$ cat config.mk
export PLATFORM = asap7
export DESIGN_NAME = seq_builder_flat
export DESIGN_NICKNAME = d
export VERILOG_FILES = /design/src/rtl/seq_builder_if.sv /design/src/rtl/seq_builder.sv /design/src/flat_wrapper.sv
export SDC_FILE = /design/constraint.sdc
export NUM_CORES = 1
export LEC_CHECK = 0
export BUFFER_PORTS_ARGS = -buffer_cell BUFx2_ASAP7_75t_R
export CELL_PAD_IN_SITES_DETAIL_PLACEMENT = 1
export CELL_PAD_IN_SITES_GLOBAL_PLACEMENT = 1
export CORE_MARGIN = 2.5
export CORE_UTILIZATION = 40
export CORNER = WC
export DETAILED_ROUTE_END_ITERATION = 7
export PLACE_DENSITY = 0.79
export RECOVER_POWER = 25
export SYNTH_ARGS = -nofsm -noshare
export SYNTH_HDL_FRONTEND = slang
export SYNTH_SLANG_ARGS = --single-unit
$ cat constraint.sdc
# times in ps, capacitances in fF
create_clock -name CLK -period 1030 [get_ports CLK]
set_input_delay 103 -clock CLK [delete_from_list [all_inputs] [get_ports CLK]]
set_output_delay 103 -clock CLK [all_outputs]
set_load 0.5 [all_outputs]
$ cat src/rtl/seq_builder_if.sv
// Handshake and sequence bus between a game controller (master) and seq_builder (slave).
interface seq_builder_if #(
  parameter int N = 64
);
  logic         start;
  logic         next;
  logic [N-1:0] data_o;
  logic         E_o;
  logic [4:0]   round_o;
  logic         busy_o;
  logic         full_o;

  modport master (
    output start, next,
    input  data_o, E_o, round_o, busy_o, full_o
  );

  modport slave (
    input  start, next,
    output data_o, E_o, round_o, busy_o, full_o
  );
endinterface

$ cat src/rtl/seq_builder.sv
// Builds a random one-hot colour sequence one step per round from a free-running LFSR.
// Define SEQ_BUILDER_NO_REPEAT_EN to rotate a colour that would repeat the previous step.
module seq_builder #(
  parameter int          N    = 64,
  parameter int          W    = 4,
  parameter logic [15:0] SEED = 16'hACE1
) (
  input  logic         CLK,
  input  logic         R,
  seq_builder_if.slave bus
);

  localparam int          STEPS    = N / W;
  localparam logic [4:0]  STEPS_L  = 5'(STEPS);
  localparam logic [15:0] SEED_EFF = (SEED == 16'h0000) ? 16'hACE1 : SEED;
`ifdef SEQ_BUILDER_NO_REPEAT_EN
  localparam bit NO_REPEAT = 1'b1;
`else
  localparam bit NO_REPEAT = 1'b0;
`endif

  typedef enum logic [2:0] {
    IDLE,
    GEN,
    WRITE,
    WAIT,
    FULL
  } state_t;

  state_t       state_q, state_d;
  logic [N-1:0] data_q, data_d;
  logic [4:0]   round_q, round_d;
  logic [15:0]  lfsr_q, lfsr_d;
  logic [W-1:0] raw_colour;
  logic [W-1:0] prev_colour;
  logic [W-1:0] colour;

  // Previous step is read back from the packed word so no extra history register is needed.
  always_comb begin
    raw_colour  = W'(1) << lfsr_q[1:0];
    prev_colour = '0;
    for (int k = 0; k < STEPS; k++) begin
      if (5'(k) + 5'd1 == round_q) begin
        prev_colour = data_q[N-1-W*k -: W];
      end
    end
    if (NO_REPEAT && (round_q != 5'd0) && (raw_colour == prev_colour)) begin
      colour = {raw_colour[W-2:0], raw_colour[W-1]};
    end else begin
      colour = raw_colour;
    end
  end

  always_comb begin
    lfsr_d  = {lfsr_q[14:0], lfsr_q[15] ^ lfsr_q[13] ^ lfsr_q[12] ^ lfsr_q[10]};
    state_d = state_q;
    data_d  = data_q;
    round_d = round_q;

    if (bus.start) begin
      data_d  = '0;
      round_d = 5'd0;
      state_d = GEN;
    end else begin
      case (state_q)
        IDLE: state_d = IDLE;
        GEN: begin
          for (int k = 0; k < STEPS; k++) begin
            if (5'(k) == round_q) begin
              data_d[N-1-W*k -: W] = colour;
            end
          end
          round_d = round_q + 5'd1;
          state_d = WRITE;
        end
        WRITE: state_d = (round_q < STEPS_L) ? WAIT : FULL;
        WAIT: begin
          if (bus.next) begin
            state_d = GEN;
          end
        end
        FULL:    state_d = FULL;
        default: state_d = IDLE;
      endcase
    end
  end

  always_ff @(posedge CLK) begin
    if (!R) begin
      state_q <= IDLE;
      data_q  <= '0;
      round_q <= 5'd0;
      lfsr_q  <= SEED_EFF;
    end else begin
      state_q <= state_d;
      data_q  <= data_d;
      round_q <= round_d;
      lfsr_q  <= lfsr_d;
    end
  end

  assign bus.data_o  = data_q;
  assign bus.round_o = round_q;
  assign bus.E_o     = (state_q == WRITE);
  assign bus.busy_o  = (state_q == GEN) || (state_q == WRITE);
  assign bus.full_o  = (state_q == FULL);

endmodule

$ cat src/flat_wrapper.sv
// flat-port wrapper written by rule: the top's interface ports become plain ports
module seq_builder_flat 
#(
  parameter int          N    = 64,
  parameter int          W    = 4,
  parameter logic [15:0] SEED = 16'hACE1
)
  (CLK, R, bus_start, bus_next, bus_data_o, bus_E_o, bus_round_o, bus_busy_o, bus_full_o);
  seq_builder_if #(.N(N)) bus_i ();
  input  logic CLK;
  input  logic R;
  input wire logic [$bits(bus_i.start)-1:0] bus_start;
  input wire logic [$bits(bus_i.next)-1:0] bus_next;
  output wire logic [$bits(bus_i.data_o)-1:0] bus_data_o;
  output wire logic [$bits(bus_i.E_o)-1:0] bus_E_o;
  output wire logic [$bits(bus_i.round_o)-1:0] bus_round_o;
  output wire logic [$bits(bus_i.busy_o)-1:0] bus_busy_o;
  output wire logic [$bits(bus_i.full_o)-1:0] bus_full_o;
  assign bus_i.start = bus_start;
  assign bus_i.next = bus_next;
  assign bus_data_o = bus_i.data_o;
  assign bus_E_o = bus_i.E_o;
  assign bus_round_o = bus_i.round_o;
  assign bus_busy_o = bus_i.busy_o;
  assign bus_full_o = bus_i.full_o;
  seq_builder #(.N(N), .W(W), .SEED(SEED)) u_core (.CLK(CLK), .R(R), .bus(bus_i));
endmodule
==> run_summary.xml, run 1 <==
<?xml version="1.0" encoding="UTF-8"?>
<metrics>
  <group name="floorplanning">
    <metric name="floorplan.core_area" unit="um^2">137</metric>
    <metric name="fp.dieArea" unit="um^2">285</metric>
    <metric name="starting_density_of_the_core" unit="">0.412</metric>
    <metric name="site_rows" unit="">43</metric>
    <metric name="floorplan.die.height" unit="um">16.9</metric>
    <metric name="die_width" unit="um">16.9</metric>
    <metric name="design.portCount" unit="">76</metric>
  </group>
  <group name="cells_and_area">
    <metric name="final_net_count" unit="">512</metric>
    <metric name="design_area" unit="um^2">63.5</metric>
    <metric name="drive_above_1_share" unit="">0.290</metric>
    <metric name="antenna-diode-count" unit="">0</metric>
    <metric name="area_growth_syn_to_layout" unit="%">12.1</metric>
  </group>
  <group name="setup_path">
    <metric name="cp_arrival" unit="ps">363</metric>
    <metric name="highest_fanout_seen_on_the_critical_path" unit="">11</metric>
    <metric name="r2r-end" unit="">u_core.bus.data_o[50]$_SDFFE_PP0P_</metric>
    <metric name="critPathLaunchType" unit="">flop</metric>
    <metric name="worst_ep_required_time" unit="ps">927</metric>
    <metric name="startpoint" unit="">u_core.state_q[1]$_SDFFE_PP0P_</metric>
    <metric name="register_to_register_setup_slack" unit="ps">569</metric>
    <metric name="worst-setup-path-type" unit="">reg -&gt; out</metric>
    <metric name="setup.worst_path.end_class" unit="">output pin</metric>
    <metric name="reg2reg_from" unit="">u_core.state_q[1]$_SDFFE_PP0P_</metric>
    <metric name="setup.worst_path.end" unit="">bus_E_o</metric>
    <metric name="worst-r2r-cell-count" unit="">4</metric>
  </group>
  <group name="clocking">
    <metric name="cts_tree" unit="">done</metric>
    <metric name="htree_num_levels" unit="">3</metric>
    <metric name="tritoncts.num_buffers" unit="">9</metric>
    <metric name="cts_setup_buffers" unit="">0</metric>
    <metric name="clock_tree.root_cell" unit="">BUFx4_ASAP7_75t_R</metric>
    <metric name="cts_resized" unit="">0</metric>
    <metric name="cts_hold_repair.buffers" unit="">0</metric>
    <metric name="cts_buffer_depth" unit="">2</metric>
    <metric name="cts.sink_count" unit="">88</metric>
    <metric name="insertion_delay" unit="ps">95</metric>
    <metric name="worst_setup_hold_path_clk_slew" unit="ps">39</metric>
  </group>
  <group name="synth">
    <metric name="synth_area_leaders" unit="">DFFHQNx1_ASAP7_75t_R, AND3x1_ASAP7_75t_R, AO21x1_ASAP7_75t_R</metric>
    <metric name="netlist.top_cell.by_area" unit="">DFFHQNx1_ASAP7_75t_R</metric>
    <metric name="post_synth_inst_count" unit="">456</metric>
    <metric name="ys_seq_elements" unit="">88</metric>
    <metric name="yosysTopAreaCellShare" unit="">0.453</metric>
    <metric name="synth_cell_type_count" unit="">30</metric>
    <metric name="postSynthAreaPerCell" unit="um^2">0.124</metric>
    <metric name="postSynthNetCount" unit="">460</metric>
    <metric name="ys_seq_area_frac" unit="">0.453</metric>
    <metric name="syn_area" unit="um^2">56.6</metric>
    <metric name="synth-warning-count" unit="">1</metric>
  </group>
  <group name="sta">
    <metric name="final_critical_path_time_including_i_o_delays_and_setup" unit="ps">466</metric>
    <metric name="report.final.slew_viol_count" unit="">0</metric>
    <metric name="setup_viol_count_final" unit="">0</metric>
    <metric name="report.final.hold_viol_count" unit="">0</metric>
    <metric name="setup_repair_after_global_routing_missed_its_margin" unit="">false</metric>
    <metric name="minimum_hold_slack" unit="ps">48.0</metric>
    <metric name="worst_slew_pin_slew" unit="ps">233</metric>
    <metric name="max_freq" unit="MHz">2140</metric>
    <metric name="setup_total_negative_slack" unit="ps">0</metric>
    <metric name="worst_clock_skew" unit="ps">6.18</metric>
    <metric name="setup_ws" unit="ps">564</metric>
    <metric name="share_of_the_clock_period_used_by_the_worst_path_after_layout" unit="">0.453</metric>
    <metric name="relSlewSlack" unit="">0.273</metric>
  </group>
  <group name="drt">
    <metric name="drc_errors" unit="">0</metric>
    <metric name="final_antenna_net_count" unit="">0</metric>
    <metric name="post_drt_wl_per_cell" unit="um">2.13</metric>
    <metric name="wirelength" unit="um">1280</metric>
    <metric name="post_drt_via_cell_ratio" unit="">6.71</metric>
    <metric name="detail_route.iter0.violations" unit="">116</metric>
    <metric name="detailroute.via_count" unit="">4017</metric>
    <metric name="dr.pass1.iters" unit="">2</metric>
  </group>
  <group name="power_and_ir_drop">
    <metric name="share_comb_of_total_power" unit="">0.058</metric>
    <metric name="cellPowerDensity" unit="mW/mm^2">2270</metric>
    <metric name="internal_power_of_the_cells" unit="W">0.000110</metric>
    <metric name="total_leakage_power" unit="nW">883</metric>
    <metric name="total_switching_power" unit="W">0.0000328</metric>
    <metric name="total_power" unit="W">0.000144</metric>
    <metric name="seqPwrFrac" unit="">0.568</metric>
    <metric name="share_clk_of_total_power" unit="">0.374</metric>
    <metric name="sw_frac_of_total" unit="">0.228</metric>
    <metric name="worst_voltage_drop_across_the_vdd_grid" unit="V">0.000817</metric>
  </group>
  <group name="placed_design">
    <metric name="place.port_buffers" unit="">75</metric>
    <metric name="placed_cell_area" unit="um^2">61.4</metric>
    <metric name="detailedPlacementHpwl" unit="um">940</metric>
    <metric name="dp_slack" unit="ps">504</metric>
    <metric name="gp_routability_congestion" unit="">0.539</metric>
  </group>
  <group name="global_route">
    <metric name="gr-usage-m4" unit="">0.0218</metric>
    <metric name="grt.m3_usage" unit="">0.105</metric>
    <metric name="global_route.usage.total" unit="">0.0537</metric>
    <metric name="grtUsagem2" unit="">0.115</metric>
    <metric name="grt_max_degree" unit="">43</metric>
    <metric name="gr-max-usage-layer" unit="">M2</metric>
    <metric name="number_of_global_route_vias_before_repair" unit="">3809</metric>
    <metric name="first_pass_grt_wire_length" unit="um">1980</metric>
    <metric name="grt_remaining_overflow" unit="">0</metric>
  </group>
  <group name="hold_path">
    <metric name="hold_class" unit="">in -&gt; reg</metric>
  </group>
  <group name="outcome">
    <metric name="outcome" unit="">complete, no violations</metric>
  </group>
  <group name="run">
    <metric name="timing.max_cap.violations" unit="">0</metric>
  </group>
</metrics>
## layout by cell type (no fill, tap or decap)
cell type,netlist,final
INVx2_ASAP7_75t_R,5,5
XOR2x2_ASAP7_75t_R,3,3
OR4x1_ASAP7_75t_R,2,2
OR2x2_ASAP7_75t_R,2,2
AND2x2_ASAP7_75t_R,11,11
NOR2x2_ASAP7_75t_R,1,1
NOR2x1_ASAP7_75t_R,3,3
BUFx10_ASAP7_75t_R,0,4
BUFx2_ASAP7_75t_R,18,76
OAI21x1_ASAP7_75t_R,19,19
AND4x2_ASAP7_75t_R,4,4
INVx5_ASAP7_75t_R,0,1
INVx4_ASAP7_75t_R,1,1
OR5x1_ASAP7_75t_R,1,1
INVx1_ASAP7_75t_R,74,74
INVx3_ASAP7_75t_R,1,2
OR4x2_ASAP7_75t_R,1,1
DFFHQNx1_ASAP7_75t_R,88,88
NAND2x1_ASAP7_75t_R,24,24
AO21x1_ASAP7_75t_R,38,38
AOI21x1_ASAP7_75t_R,2,2
XNOR2x2_ASAP7_75t_R,1,1
AND5x1_ASAP7_75t_R,4,4
OR3x1_ASAP7_75t_R,24,24
AND4x1_ASAP7_75t_R,6,6
AND3x1_ASAP7_75t_R,79,79
AO21x2_ASAP7_75t_R,10,10
BUFx4f_ASAP7_75t_R,2,1
OA21x2_ASAP7_75t_R,1,1
OA211x2_ASAP7_75t_R,16,16
BUFx4_ASAP7_75t_R,0,9
## worst min-delay path by stage
stage                                      start                              to  slack (ps)  depth (start not counted)
finish                                 bus_start  u_core.state_q[0]$_SDFFE_PN0P_          48                          2
global route                           bus_start  u_core.state_q[0]$_SDFFE_PN0P_          42                          2
CTS                                    bus_start  u_core.state_q[0]$_SDFFE_PN0P_          46                          2
detailed placement  u_core.lfsr_q[14]$_SDFF_PN0_    u_core.lfsr_q[15]$_SDFF_PN1_          68                          1
global placement    u_core.lfsr_q[14]$_SDFF_PN0_    u_core.lfsr_q[15]$_SDFF_PN1_          67                          1
floorplan           u_core.lfsr_q[14]$_SDFF_PN0_    u_core.lfsr_q[15]$_SDFF_PN1_          64                          1
## stage by stage
step | cells | utilization
2_1_floorplan | 456 | -
3_3_place_gp | 583 | 0.447
3_5_place_dp | 583 | 0.447
4_1_cts | 599 | 0.462
5_1_grt | 599 | 0.462
6_report | 599 | 0.462
## synth_stat cells
library cell,n
AND2x2_ASAP7_75t_R,11
AND3x1_ASAP7_75t_R,79
AND4x1_ASAP7_75t_R,6
AND4x2_ASAP7_75t_R,4
AND5x1_ASAP7_75t_R,4
AO21x1_ASAP7_75t_R,38
AO21x2_ASAP7_75t_R,10
AOI21x1_ASAP7_75t_R,2
BUFx2_ASAP7_75t_R,18
BUFx3_ASAP7_75t_R,9
BUFx4f_ASAP7_75t_R,2
BUFx6f_ASAP7_75t_R,6
DFFHQNx1_ASAP7_75t_R,88
INVx1_ASAP7_75t_R,74
INVx2_ASAP7_75t_R,5
INVx3_ASAP7_75t_R,1
INVx4_ASAP7_75t_R,1
NAND2x1_ASAP7_75t_R,24
NOR2x1_ASAP7_75t_R,3
NOR2x2_ASAP7_75t_R,1
OA211x2_ASAP7_75t_R,16
OA21x2_ASAP7_75t_R,1
OAI21x1_ASAP7_75t_R,19
OR2x2_ASAP7_75t_R,2
OR3x1_ASAP7_75t_R,24
OR4x1_ASAP7_75t_R,2
OR4x2_ASAP7_75t_R,1
OR5x1_ASAP7_75t_R,1
XNOR2x2_ASAP7_75t_R,1
XOR2x2_ASAP7_75t_R,3
## area by class of cell
type                    count  area, um^2
repair buffers             76        5.54
multi-input cells         252        24.0
well taps                  86        2.51
fillers                   953        73.8
flip-flops and latches     88        25.7
inverters                  81        3.69
clock buffers              14        1.85
clock inverters             2       0.175
## power groups by stage
stage	logic [W]	registers, W	clock network, W
final	0.00000842	0.0000817	0.0000538
after detailed placement	0.00000844	0.0000850	0
after floorplan	0.00000810	0.0000846	0
after CTS	0.00000846	0.0000817	0.0000546
after global placement	0.00000829	0.0000850	0
after global routing	0.00000888	0.0000817	0.0000570
## routing by layer
metal | wire length, um | up-vias
M5 | 53 | 0
M1 | - | 1605
M7 | 0 | -
M6 | 0 | 0
M2 | 502 | 2159
M4 | 114 | 60
M3 | 605 | 193
## worst max-delay path, stage by stage, from the launching register on
cell and delay (ps):
DFFHQNx1_ASAP7_75t_R 134, INVx2_ASAP7_75t_R 58, AND3x1_ASAP7_75t_R 49, BUFx2_ASAP7_75t_R 28
## sequential cells by signal, indices dropped and copies added, names as in the netlist
signal              flops
u_core.bus.round_o      5
u_core.lfsr_q          16
u_core.bus.data_o      64
u_core.state_q          3
## kinds of logic (layout without fill, tap and decap cells)
kind of cell           after synthesis  count (layout)  share of synthesized area
AO/OA/AOI/OAI                       86              86                      0.155
XOR/XNOR                             4               4                     0.0113
buffers and inverters              116             173                      0.122
flip-flops                          88              88                      0.453
AND/OR/NAND/NOR                    162             162                      0.259
Note: power is estimated with default switching activity, not from simulation.
==> run 2, diff against run 1 <==
--- a/config.mk
+++ b/config.mk
@@ -12,7 +12,7 @@
 export CORE_UTILIZATION = 40
 export CORNER = WC
 export DETAILED_ROUTE_END_ITERATION = 7
-export PLACE_DENSITY = 0.79
+export PLACE_DENSITY = 0.82
 export RECOVER_POWER = 25
 export SYNTH_ARGS = -nofsm -noshare
 export SYNTH_HDL_FRONTEND = slang
==> constraint.sdc (replaced) <==
# times in ps, capacitances in fF
create_clock -name CLK -period 425 [get_ports CLK]
set_input_delay 42.5 -clock CLK [delete_from_list [all_inputs] [get_ports CLK]]
set_output_delay 42.5 -clock CLK [all_outputs]
set_load 0.5 [all_outputs]
==> run_summary.xml, run 2 (synthesized netlist as in run 1, its figures left out) <==
<?xml version="1.0" encoding="UTF-8"?>
<metrics>
  <group name="sta">
    <metric name="share_of_the_clock_period_used_by_the_worst_path_after_layout" unit="">0.939</metric>
    <metric name="setup_viol_count_final" unit="">0</metric>
    <metric name="report.final.slew_viol_count" unit="">0</metric>
    <metric name="final_critical_path_time_including_i_o_delays_and_setup" unit="ps">399</metric>
    <metric name="worst_clock_skew" unit="ps">6.79</metric>
    <metric name="minimum_hold_slack" unit="ps">5.51</metric>
    <metric name="max_freq" unit="MHz">2510</metric>
    <metric name="report.final.hold_viol_count" unit="">0</metric>
    <metric name="setup_total_negative_slack" unit="ps">0</metric>
    <metric name="setup_repair_after_global_routing_missed_its_margin" unit="">false</metric>
    <metric name="relSlewSlack" unit="">0.146</metric>
    <metric name="worst_slew_pin_slew" unit="ps">273</metric>
  </group>
  <group name="setup_path">
    <metric name="cp_slowest_cell" unit="">DFFHQNx1_ASAP7_75t_R</metric>
    <metric name="crit_buf_inv" unit="">2</metric>
    <metric name="crit_family" unit="">flip-flops</metric>
    <metric name="timing.critical_path.slowest_cell_delay" unit="ps">95</metric>
    <metric name="setup.worst_path.end_class" unit="">output pin</metric>
    <metric name="worst_ep_required_time" unit="ps">383</metric>
    <metric name="highest_fanout_seen_on_the_critical_path" unit="">9</metric>
    <metric name="critPathLaunchType" unit="">flop</metric>
    <metric name="worst-setup-path-type" unit="">reg -&gt; out</metric>
    <metric name="cp_cell_sequence" unit="">BUFx2, XOR2x2, AND2x2, BUFx2</metric>
    <metric name="timing.critical_path.mode_cell" unit="">BUFx2_ASAP7_75t_R</metric>
    <metric name="cp_arrival" unit="ps">357</metric>
  </group>
  <group name="global_route">
    <metric name="grt_remaining_overflow" unit="">0</metric>
    <metric name="grt_max_degree" unit="">50</metric>
    <metric name="first_pass_grt_wire_length" unit="um">2010</metric>
    <metric name="number_of_global_route_vias_before_repair" unit="">3823</metric>
    <metric name="global_route.usage.total" unit="">0.0545</metric>
  </group>
  <group name="cells_and_area">
    <metric name="layout.core_utilization" unit="">0.468</metric>
    <metric name="layout.area.seq" unit="um^2">25.7</metric>
    <metric name="final_net_count" unit="">522</metric>
    <metric name="area_growth_syn_to_layout" unit="%">13.4</metric>
    <metric name="most-common-layout-cells" unit="">BUFx2_ASAP7_75t_R, DFFHQNx1_ASAP7_75t_R, AND3x1_ASAP7_75t_R, INVx1_ASAP7_75t_R, AO21x1_ASAP7_75t_R</metric>
    <metric name="antenna-diode-count" unit="">0</metric>
    <metric name="multiInputGateArea" unit="um^2">24.0</metric>
    <metric name="drive_above_1_share" unit="">0.304</metric>
    <metric name="largest_reg_flops" unit="">64</metric>
    <metric name="n_fill_cell" unit="">948</metric>
  </group>
  <group name="clocking">
    <metric name="worst_setup_hold_path_clk_slew" unit="ps">40</metric>
    <metric name="tritoncts.num_buffers" unit="">9</metric>
    <metric name="clock_tree.root_cell" unit="">BUFx4_ASAP7_75t_R</metric>
    <metric name="insertion_delay" unit="ps">94</metric>
    <metric name="htree_num_levels" unit="">3</metric>
    <metric name="cts_tree" unit="">done</metric>
    <metric name="cts_resized" unit="">0</metric>
    <metric name="cts_buffer_depth" unit="">2</metric>
    <metric name="cts.sink_count" unit="">88</metric>
  </group>
  <group name="floorplanning">
    <metric name="site_rows" unit="">43</metric>
    <metric name="floorplan.die.height" unit="um">16.9</metric>
    <metric name="starting_density_of_the_core" unit="">0.412</metric>
    <metric name="design.portCount" unit="">76</metric>
    <metric name="die_width" unit="um">16.9</metric>
    <metric name="fp.dieArea" unit="um^2">285</metric>
    <metric name="floorplan.core_area" unit="um^2">137</metric>
  </group>
  <group name="drt">
    <metric name="detailroute.via_count" unit="">4067</metric>
    <metric name="dr.pass1.iters" unit="">4</metric>
    <metric name="final_antenna_net_count" unit="">0</metric>
    <metric name="post_drt_via_cell_ratio" unit="">6.68</metric>
    <metric name="drc_errors" unit="">0</metric>
    <metric name="post_drt_wl_per_cell" unit="um">2.10</metric>
    <metric name="detail_route.iter0.violations" unit="">68</metric>
    <metric name="wirelength" unit="um">1280</metric>
  </group>
  <group name="power_and_ir_drop">
    <metric name="worst_voltage_drop_across_the_vdd_grid" unit="V">0.00194</metric>
    <metric name="cellPowerDensity" unit="mW/mm^2">5450</metric>
    <metric name="total_leakage_power" unit="nW">897</metric>
  </group>
  <group name="outcome">
    <metric name="outcome" unit="">complete, no violations</metric>
  </group>
  <group name="run">
    <metric name="timing.max_cap.violations" unit="">0</metric>
  </group>
  <group name="placed_design">
    <metric name="detailedPlacementHpwl" unit="um">952</metric>
    <metric name="place.port_buffers" unit="">75</metric>
    <metric name="gp_routability_congestion" unit="">0.535</metric>
  </group>
  <group name="hold_path">
    <metric name="hold_class" unit="">in -&gt; reg</metric>
  </group>
</metrics>
run 2: changes by cell type in the layout (fill, tap and decap cells not counted), sizes merged:
cell	before	now
BUF	90	100
run 2: layout make-up:
class / instances / share of cell area
clock buffer: 14 / 0.0284
clock inverter: 2 / 0.00318
inverter: 81 / 0.0575
multi-input combinational: 252 / 0.375
sequential: 88 / 0.400
tap: 86 / 0.0391
timing repair buffer: 86 / 0.0977
run 2: tightest hold or removal path, stage by stage:
cell and delay, ps:
BUFx2_ASAP7_75t_R 20, AOI21x1_ASAP7_75t_R 12, OA211x2_ASAP7_75t_R 47
run 2: path summary, 6_finish.rpt:
path	startpoint	end	slack [ps]	cells past startpoint
max	u_core.state_q[0]$_SDFFE_PN0P_	bus_busy_o	26	4
min reg2reg	u_core.lfsr_q[14]$_SDFF_PN0_	u_core.lfsr_q[15]$_SDFF_PN1_	59	1
min	bus_next	u_core.state_q[1]$_SDFFE_PP0P_	6	3
max reg2reg	u_core.state_q[2]$_SDFFE_PP0P_	u_core.bus.data_o[4]$_SDFFE_PP0P_	43	4
run 2: through the flow:
stage | setup slack [ps] | cell area [um^2] | std cells | total power [W]
global route | 6.57 | 64.2 | 609 | 0.000360
CTS | 22.6 | 64.2 | 609 | 0.000351
floorplan | 81.7 | 56.6 | 456 | 0.000224
detailed placement | 49.6 | 62.0 | 591 | 0.000226
finish | 26.0 | 64.2 | 609 | 0.000350
global placement | 55.9 | 62.0 | 591 | 0.000225
run 2: repair_timing:
item                       CTS  global route
setup endpoints to repair    0             0
hold buffers                 2             0
hold endpoints to repair     4             0
setup buffers                0             0
run 2: where the power goes:
group / switching (W) / leakage (nW) / internal, W
sequential: 0.00000217 / 230 / 0.000195
combinational: 0.0000131 / 631 / 0.00000721
clock: 0.0000663 / 36.3 / 0.0000653
total: 0.0000817 / 897 / 0.000267
run 2: routing by layer:
layer	track usage	up-vias	routed length, um
M5	0.0211	0	66
M6	0	0	0
M7	0	-	0
M1	-	1625	-
M3	0.104	165	592
M2	0.118	2221	514
M4	0.0223	56	106
==> run 3, diff against run 2 <==
--- a/config.mk
+++ b/config.mk
@@ -12,7 +12,7 @@
 export CORE_UTILIZATION = 40
 export CORNER = WC
 export DETAILED_ROUTE_END_ITERATION = 7
-export PLACE_DENSITY = 0.82
+export PLACE_DENSITY = 0.79
 export RECOVER_POWER = 25
 export SYNTH_ARGS = -nofsm -noshare
 export SYNTH_HDL_FRONTEND = slang
==> constraint.sdc (replaced) <==
# times in ps, capacitances in fF
create_clock -name CLK -period 410 [get_ports CLK]
set_input_delay 41 -clock CLK [delete_from_list [all_inputs] [get_ports CLK]]
set_output_delay 41 -clock CLK [all_outputs]
set_load 0.5 [all_outputs]
==> run_summary.xml, run 3 (synthesized netlist as in run 1, its figures left out) <==
<?xml version="1.0" encoding="UTF-8"?>
<metrics>
  <group name="outcome">
    <metric name="outcome" unit="">complete, no violations</metric>
  </group>
  <group name="cells_and_area">
    <metric name="area_growth_syn_to_layout" unit="%">13.6</metric>
    <metric name="n_fill_cell" unit="">966</metric>
    <metric name="drive_above_1_share" unit="">0.309</metric>
    <metric name="layout.core_utilization" unit="">0.468</metric>
    <metric name="layout.cells.most_common" unit="">BUFx2_ASAP7_75t_R</metric>
    <metric name="most-common-layout-cells" unit="">BUFx2_ASAP7_75t_R, DFFHQNx1_ASAP7_75t_R, AND3x1_ASAP7_75t_R, INVx1_ASAP7_75t_R, AO21x1_ASAP7_75t_R</metric>
    <metric name="final_cell_count_no_fill" unit="">614</metric>
    <metric name="antenna-diode-count" unit="">0</metric>
    <metric name="final_net_count" unit="">527</metric>
    <metric name="largest_reg_flops" unit="">64</metric>
  </group>
  <group name="drt">
    <metric name="post_drt_via_cell_ratio" unit="">6.64</metric>
    <metric name="detail_route.iter0.violations" unit="">122</metric>
    <metric name="post_drt_wl_per_cell" unit="um">2.11</metric>
    <metric name="dr.pass1.iters" unit="">3</metric>
    <metric name="final_antenna_net_count" unit="">0</metric>
    <metric name="detailroute.via_count" unit="">4075</metric>
    <metric name="drc_errors" unit="">0</metric>
    <metric name="wirelength" unit="um">1300</metric>
  </group>
  <group name="placed_design">
    <metric name="dp.cells" unit="">594</metric>
    <metric name="dp_slack" unit="ps">35.4</metric>
    <metric name="place.port_buffers" unit="">75</metric>
    <metric name="gp_routability_congestion" unit="">0.523</metric>
    <metric name="detailedPlacementHpwl" unit="um">943</metric>
  </group>
  <group name="power_and_ir_drop">
    <metric name="share_comb_of_total_power" unit="">0.065</metric>
    <metric name="sw_frac_of_total" unit="">0.242</metric>
    <metric name="cellPowerDensity" unit="mW/mm^2">5430</metric>
    <metric name="total_power" unit="W">0.000349</metric>
    <metric name="share_clk_of_total_power" unit="">0.351</metric>
    <metric name="internal_power_of_the_cells" unit="W">0.000264</metric>
    <metric name="worst_voltage_drop_across_the_vdd_grid" unit="V">0.00217</metric>
    <metric name="total_switching_power" unit="W">0.0000844</metric>
    <metric name="total_leakage_power" unit="nW">898</metric>
    <metric name="seqPwrFrac" unit="">0.585</metric>
  </group>
  <group name="sta">
    <metric name="worst_slew_pin_slew" unit="ps">276</metric>
    <metric name="setup_ws" unit="ps">24.8</metric>
    <metric name="report.final.slew_viol_count" unit="">0</metric>
    <metric name="final_critical_path_time_including_i_o_delays_and_setup" unit="ps">385</metric>
    <metric name="setup_repair_after_global_routing_missed_its_margin" unit="">false</metric>
    <metric name="share_of_the_clock_period_used_by_the_worst_path_after_layout" unit="">0.940</metric>
    <metric name="report.final.hold_viol_count" unit="">0</metric>
    <metric name="worst_clock_skew" unit="ps">6.55</metric>
    <metric name="setup_viol_count_final" unit="">0</metric>
    <metric name="setup_total_negative_slack" unit="ps">0</metric>
    <metric name="max_freq" unit="MHz">2600</metric>
    <metric name="relSlewSlack" unit="">0.138</metric>
  </group>
  <group name="clocking">
    <metric name="insertion_delay" unit="ps">96</metric>
    <metric name="cts.sink_count" unit="">88</metric>
    <metric name="worst_setup_hold_path_clk_slew" unit="ps">39</metric>
    <metric name="clock_tree.root_cell" unit="">BUFx4_ASAP7_75t_R</metric>
    <metric name="cts_setup_buffers" unit="">0</metric>
    <metric name="cts_buffer_depth" unit="">2</metric>
    <metric name="tritoncts.num_buffers" unit="">9</metric>
    <metric name="cts_tree" unit="">done</metric>
    <metric name="htree_num_levels" unit="">3</metric>
  </group>
  <group name="floorplanning">
    <metric name="site_rows" unit="">43</metric>
    <metric name="fp.dieArea" unit="um^2">285</metric>
    <metric name="design.portCount" unit="">76</metric>
    <metric name="die_width" unit="um">16.9</metric>
    <metric name="starting_density_of_the_core" unit="">0.412</metric>
    <metric name="floorplan.die.height" unit="um">16.9</metric>
    <metric name="floorplan.core_area" unit="um^2">137</metric>
  </group>
  <group name="setup_path">
    <metric name="reg2reg_from" unit="">u_core.bus.round_o[2]$_SDFFE_PP0P_</metric>
    <metric name="setup.worst_path.end_class" unit="">output pin</metric>
    <metric name="worst-setup-path-type" unit="">reg -&gt; out</metric>
    <metric name="highest_fanout_seen_on_the_critical_path" unit="">9</metric>
    <metric name="critPathLaunchType" unit="">flop</metric>
    <metric name="startpoint" unit="">u_core.state_q[0]$_SDFFE_PN0P_</metric>
    <metric name="worst_ep_required_time" unit="ps">369</metric>
    <metric name="cp_arrival" unit="ps">344</metric>
  </group>
  <group name="global_route">
    <metric name="grt_remaining_overflow" unit="">0</metric>
    <metric name="global_route.usage.total" unit="">0.0553</metric>
    <metric name="number_of_global_route_vias_before_repair" unit="">3881</metric>
    <metric name="first_pass_grt_wire_length" unit="um">2010</metric>
    <metric name="grt_max_degree" unit="">51</metric>
  </group>
  <group name="run">
    <metric name="timing.max_cap.violations" unit="">0</metric>
  </group>
  <group name="hold_path">
    <metric name="hold_class" unit="">in -&gt; reg</metric>
    <metric name="hold_path_startpoint" unit="">bus_next</metric>
  </group>
</metrics>
==> run 3: routing by layer <==
metal	up-vias	track usage	routed length, um
M7	-	0	0
M6	0	0	0
M3	188	0.106	608
M4	56	0.0201	107
M2	2196	0.119	510
M5	0	0.0243	68
M1	1635	-	-
==> run 3: timing repair <==
item | 4_1_cts | 5_1_grt
resized for setup | 0 | 2
setup endpoints to repair | 0 | 1
endpoints found under the hold margin | 4 | 0
hold buffers | 4 | 0
==> run 3: path summary, 6_finish.rpt <==
kind / end / slack, ps / cells after the start
setup / recovery: bus_busy_o / 25 / 4
hold / removal: u_core.state_q[1]$_SDFFE_PP0P_ / 24 / 4
setup reg to reg: u_core.bus.data_o[61]$_SDFFE_PP0P_ / 27 / 4
hold reg to reg: u_core.lfsr_q[10]$_SDFF_PN1_ / 62 / 1
==> run 3: critical path, cell delays in order (launching register included) <==
cell and delay, ps:
DFFHQNx1_ASAP7_75t_R 94, BUFx3_ASAP7_75t_R 48, XOR2x2_ASAP7_75t_R 53, AND2x2_ASAP7_75t_R 28
BUFx2_ASAP7_75t_R 26
==> run 3: power by group through the flow <==
| stage | clock network [W] | logic (W) | registers [W] |
|---|---|---|---|
| after floorplan | 0 | 0.0000195 | 0.000212 |
| after global placement | 0 | 0.0000218 | 0.000212 |
| after detailed placement | 0 | 0.0000221 | 0.000213 |
| after CTS | 0.000124 | 0.0000227 | 0.000204 |
| after global routing | 0.000131 | 0.0000240 | 0.000204 |
| final | 0.000122 | 0.0000226 | 0.000204 |
==> run 3: through the flow <==
stage | hold WS, ps | instance area (um^2)
finish | 23.6 | 64.3
global route | 17.5 | 64.3
CTS | 20.4 | 64.3
detailed placement | 66.3 | 62.3
global placement | 66.1 | 62.3
floorplan | 58.2 | 56.6
==> run 3: area by class of cell <==
cell class                 count  area [um^2]  share of cell area
clock inverter                 3        0.277             0.00431
timing repair buffer          91         6.66               0.104
sequential                    88         25.7               0.399
clock buffer                  13         1.47              0.0229
tap                           86         2.51              0.0390
inverter                      81         3.67              0.0571
multi-input combinational    252         24.0               0.374
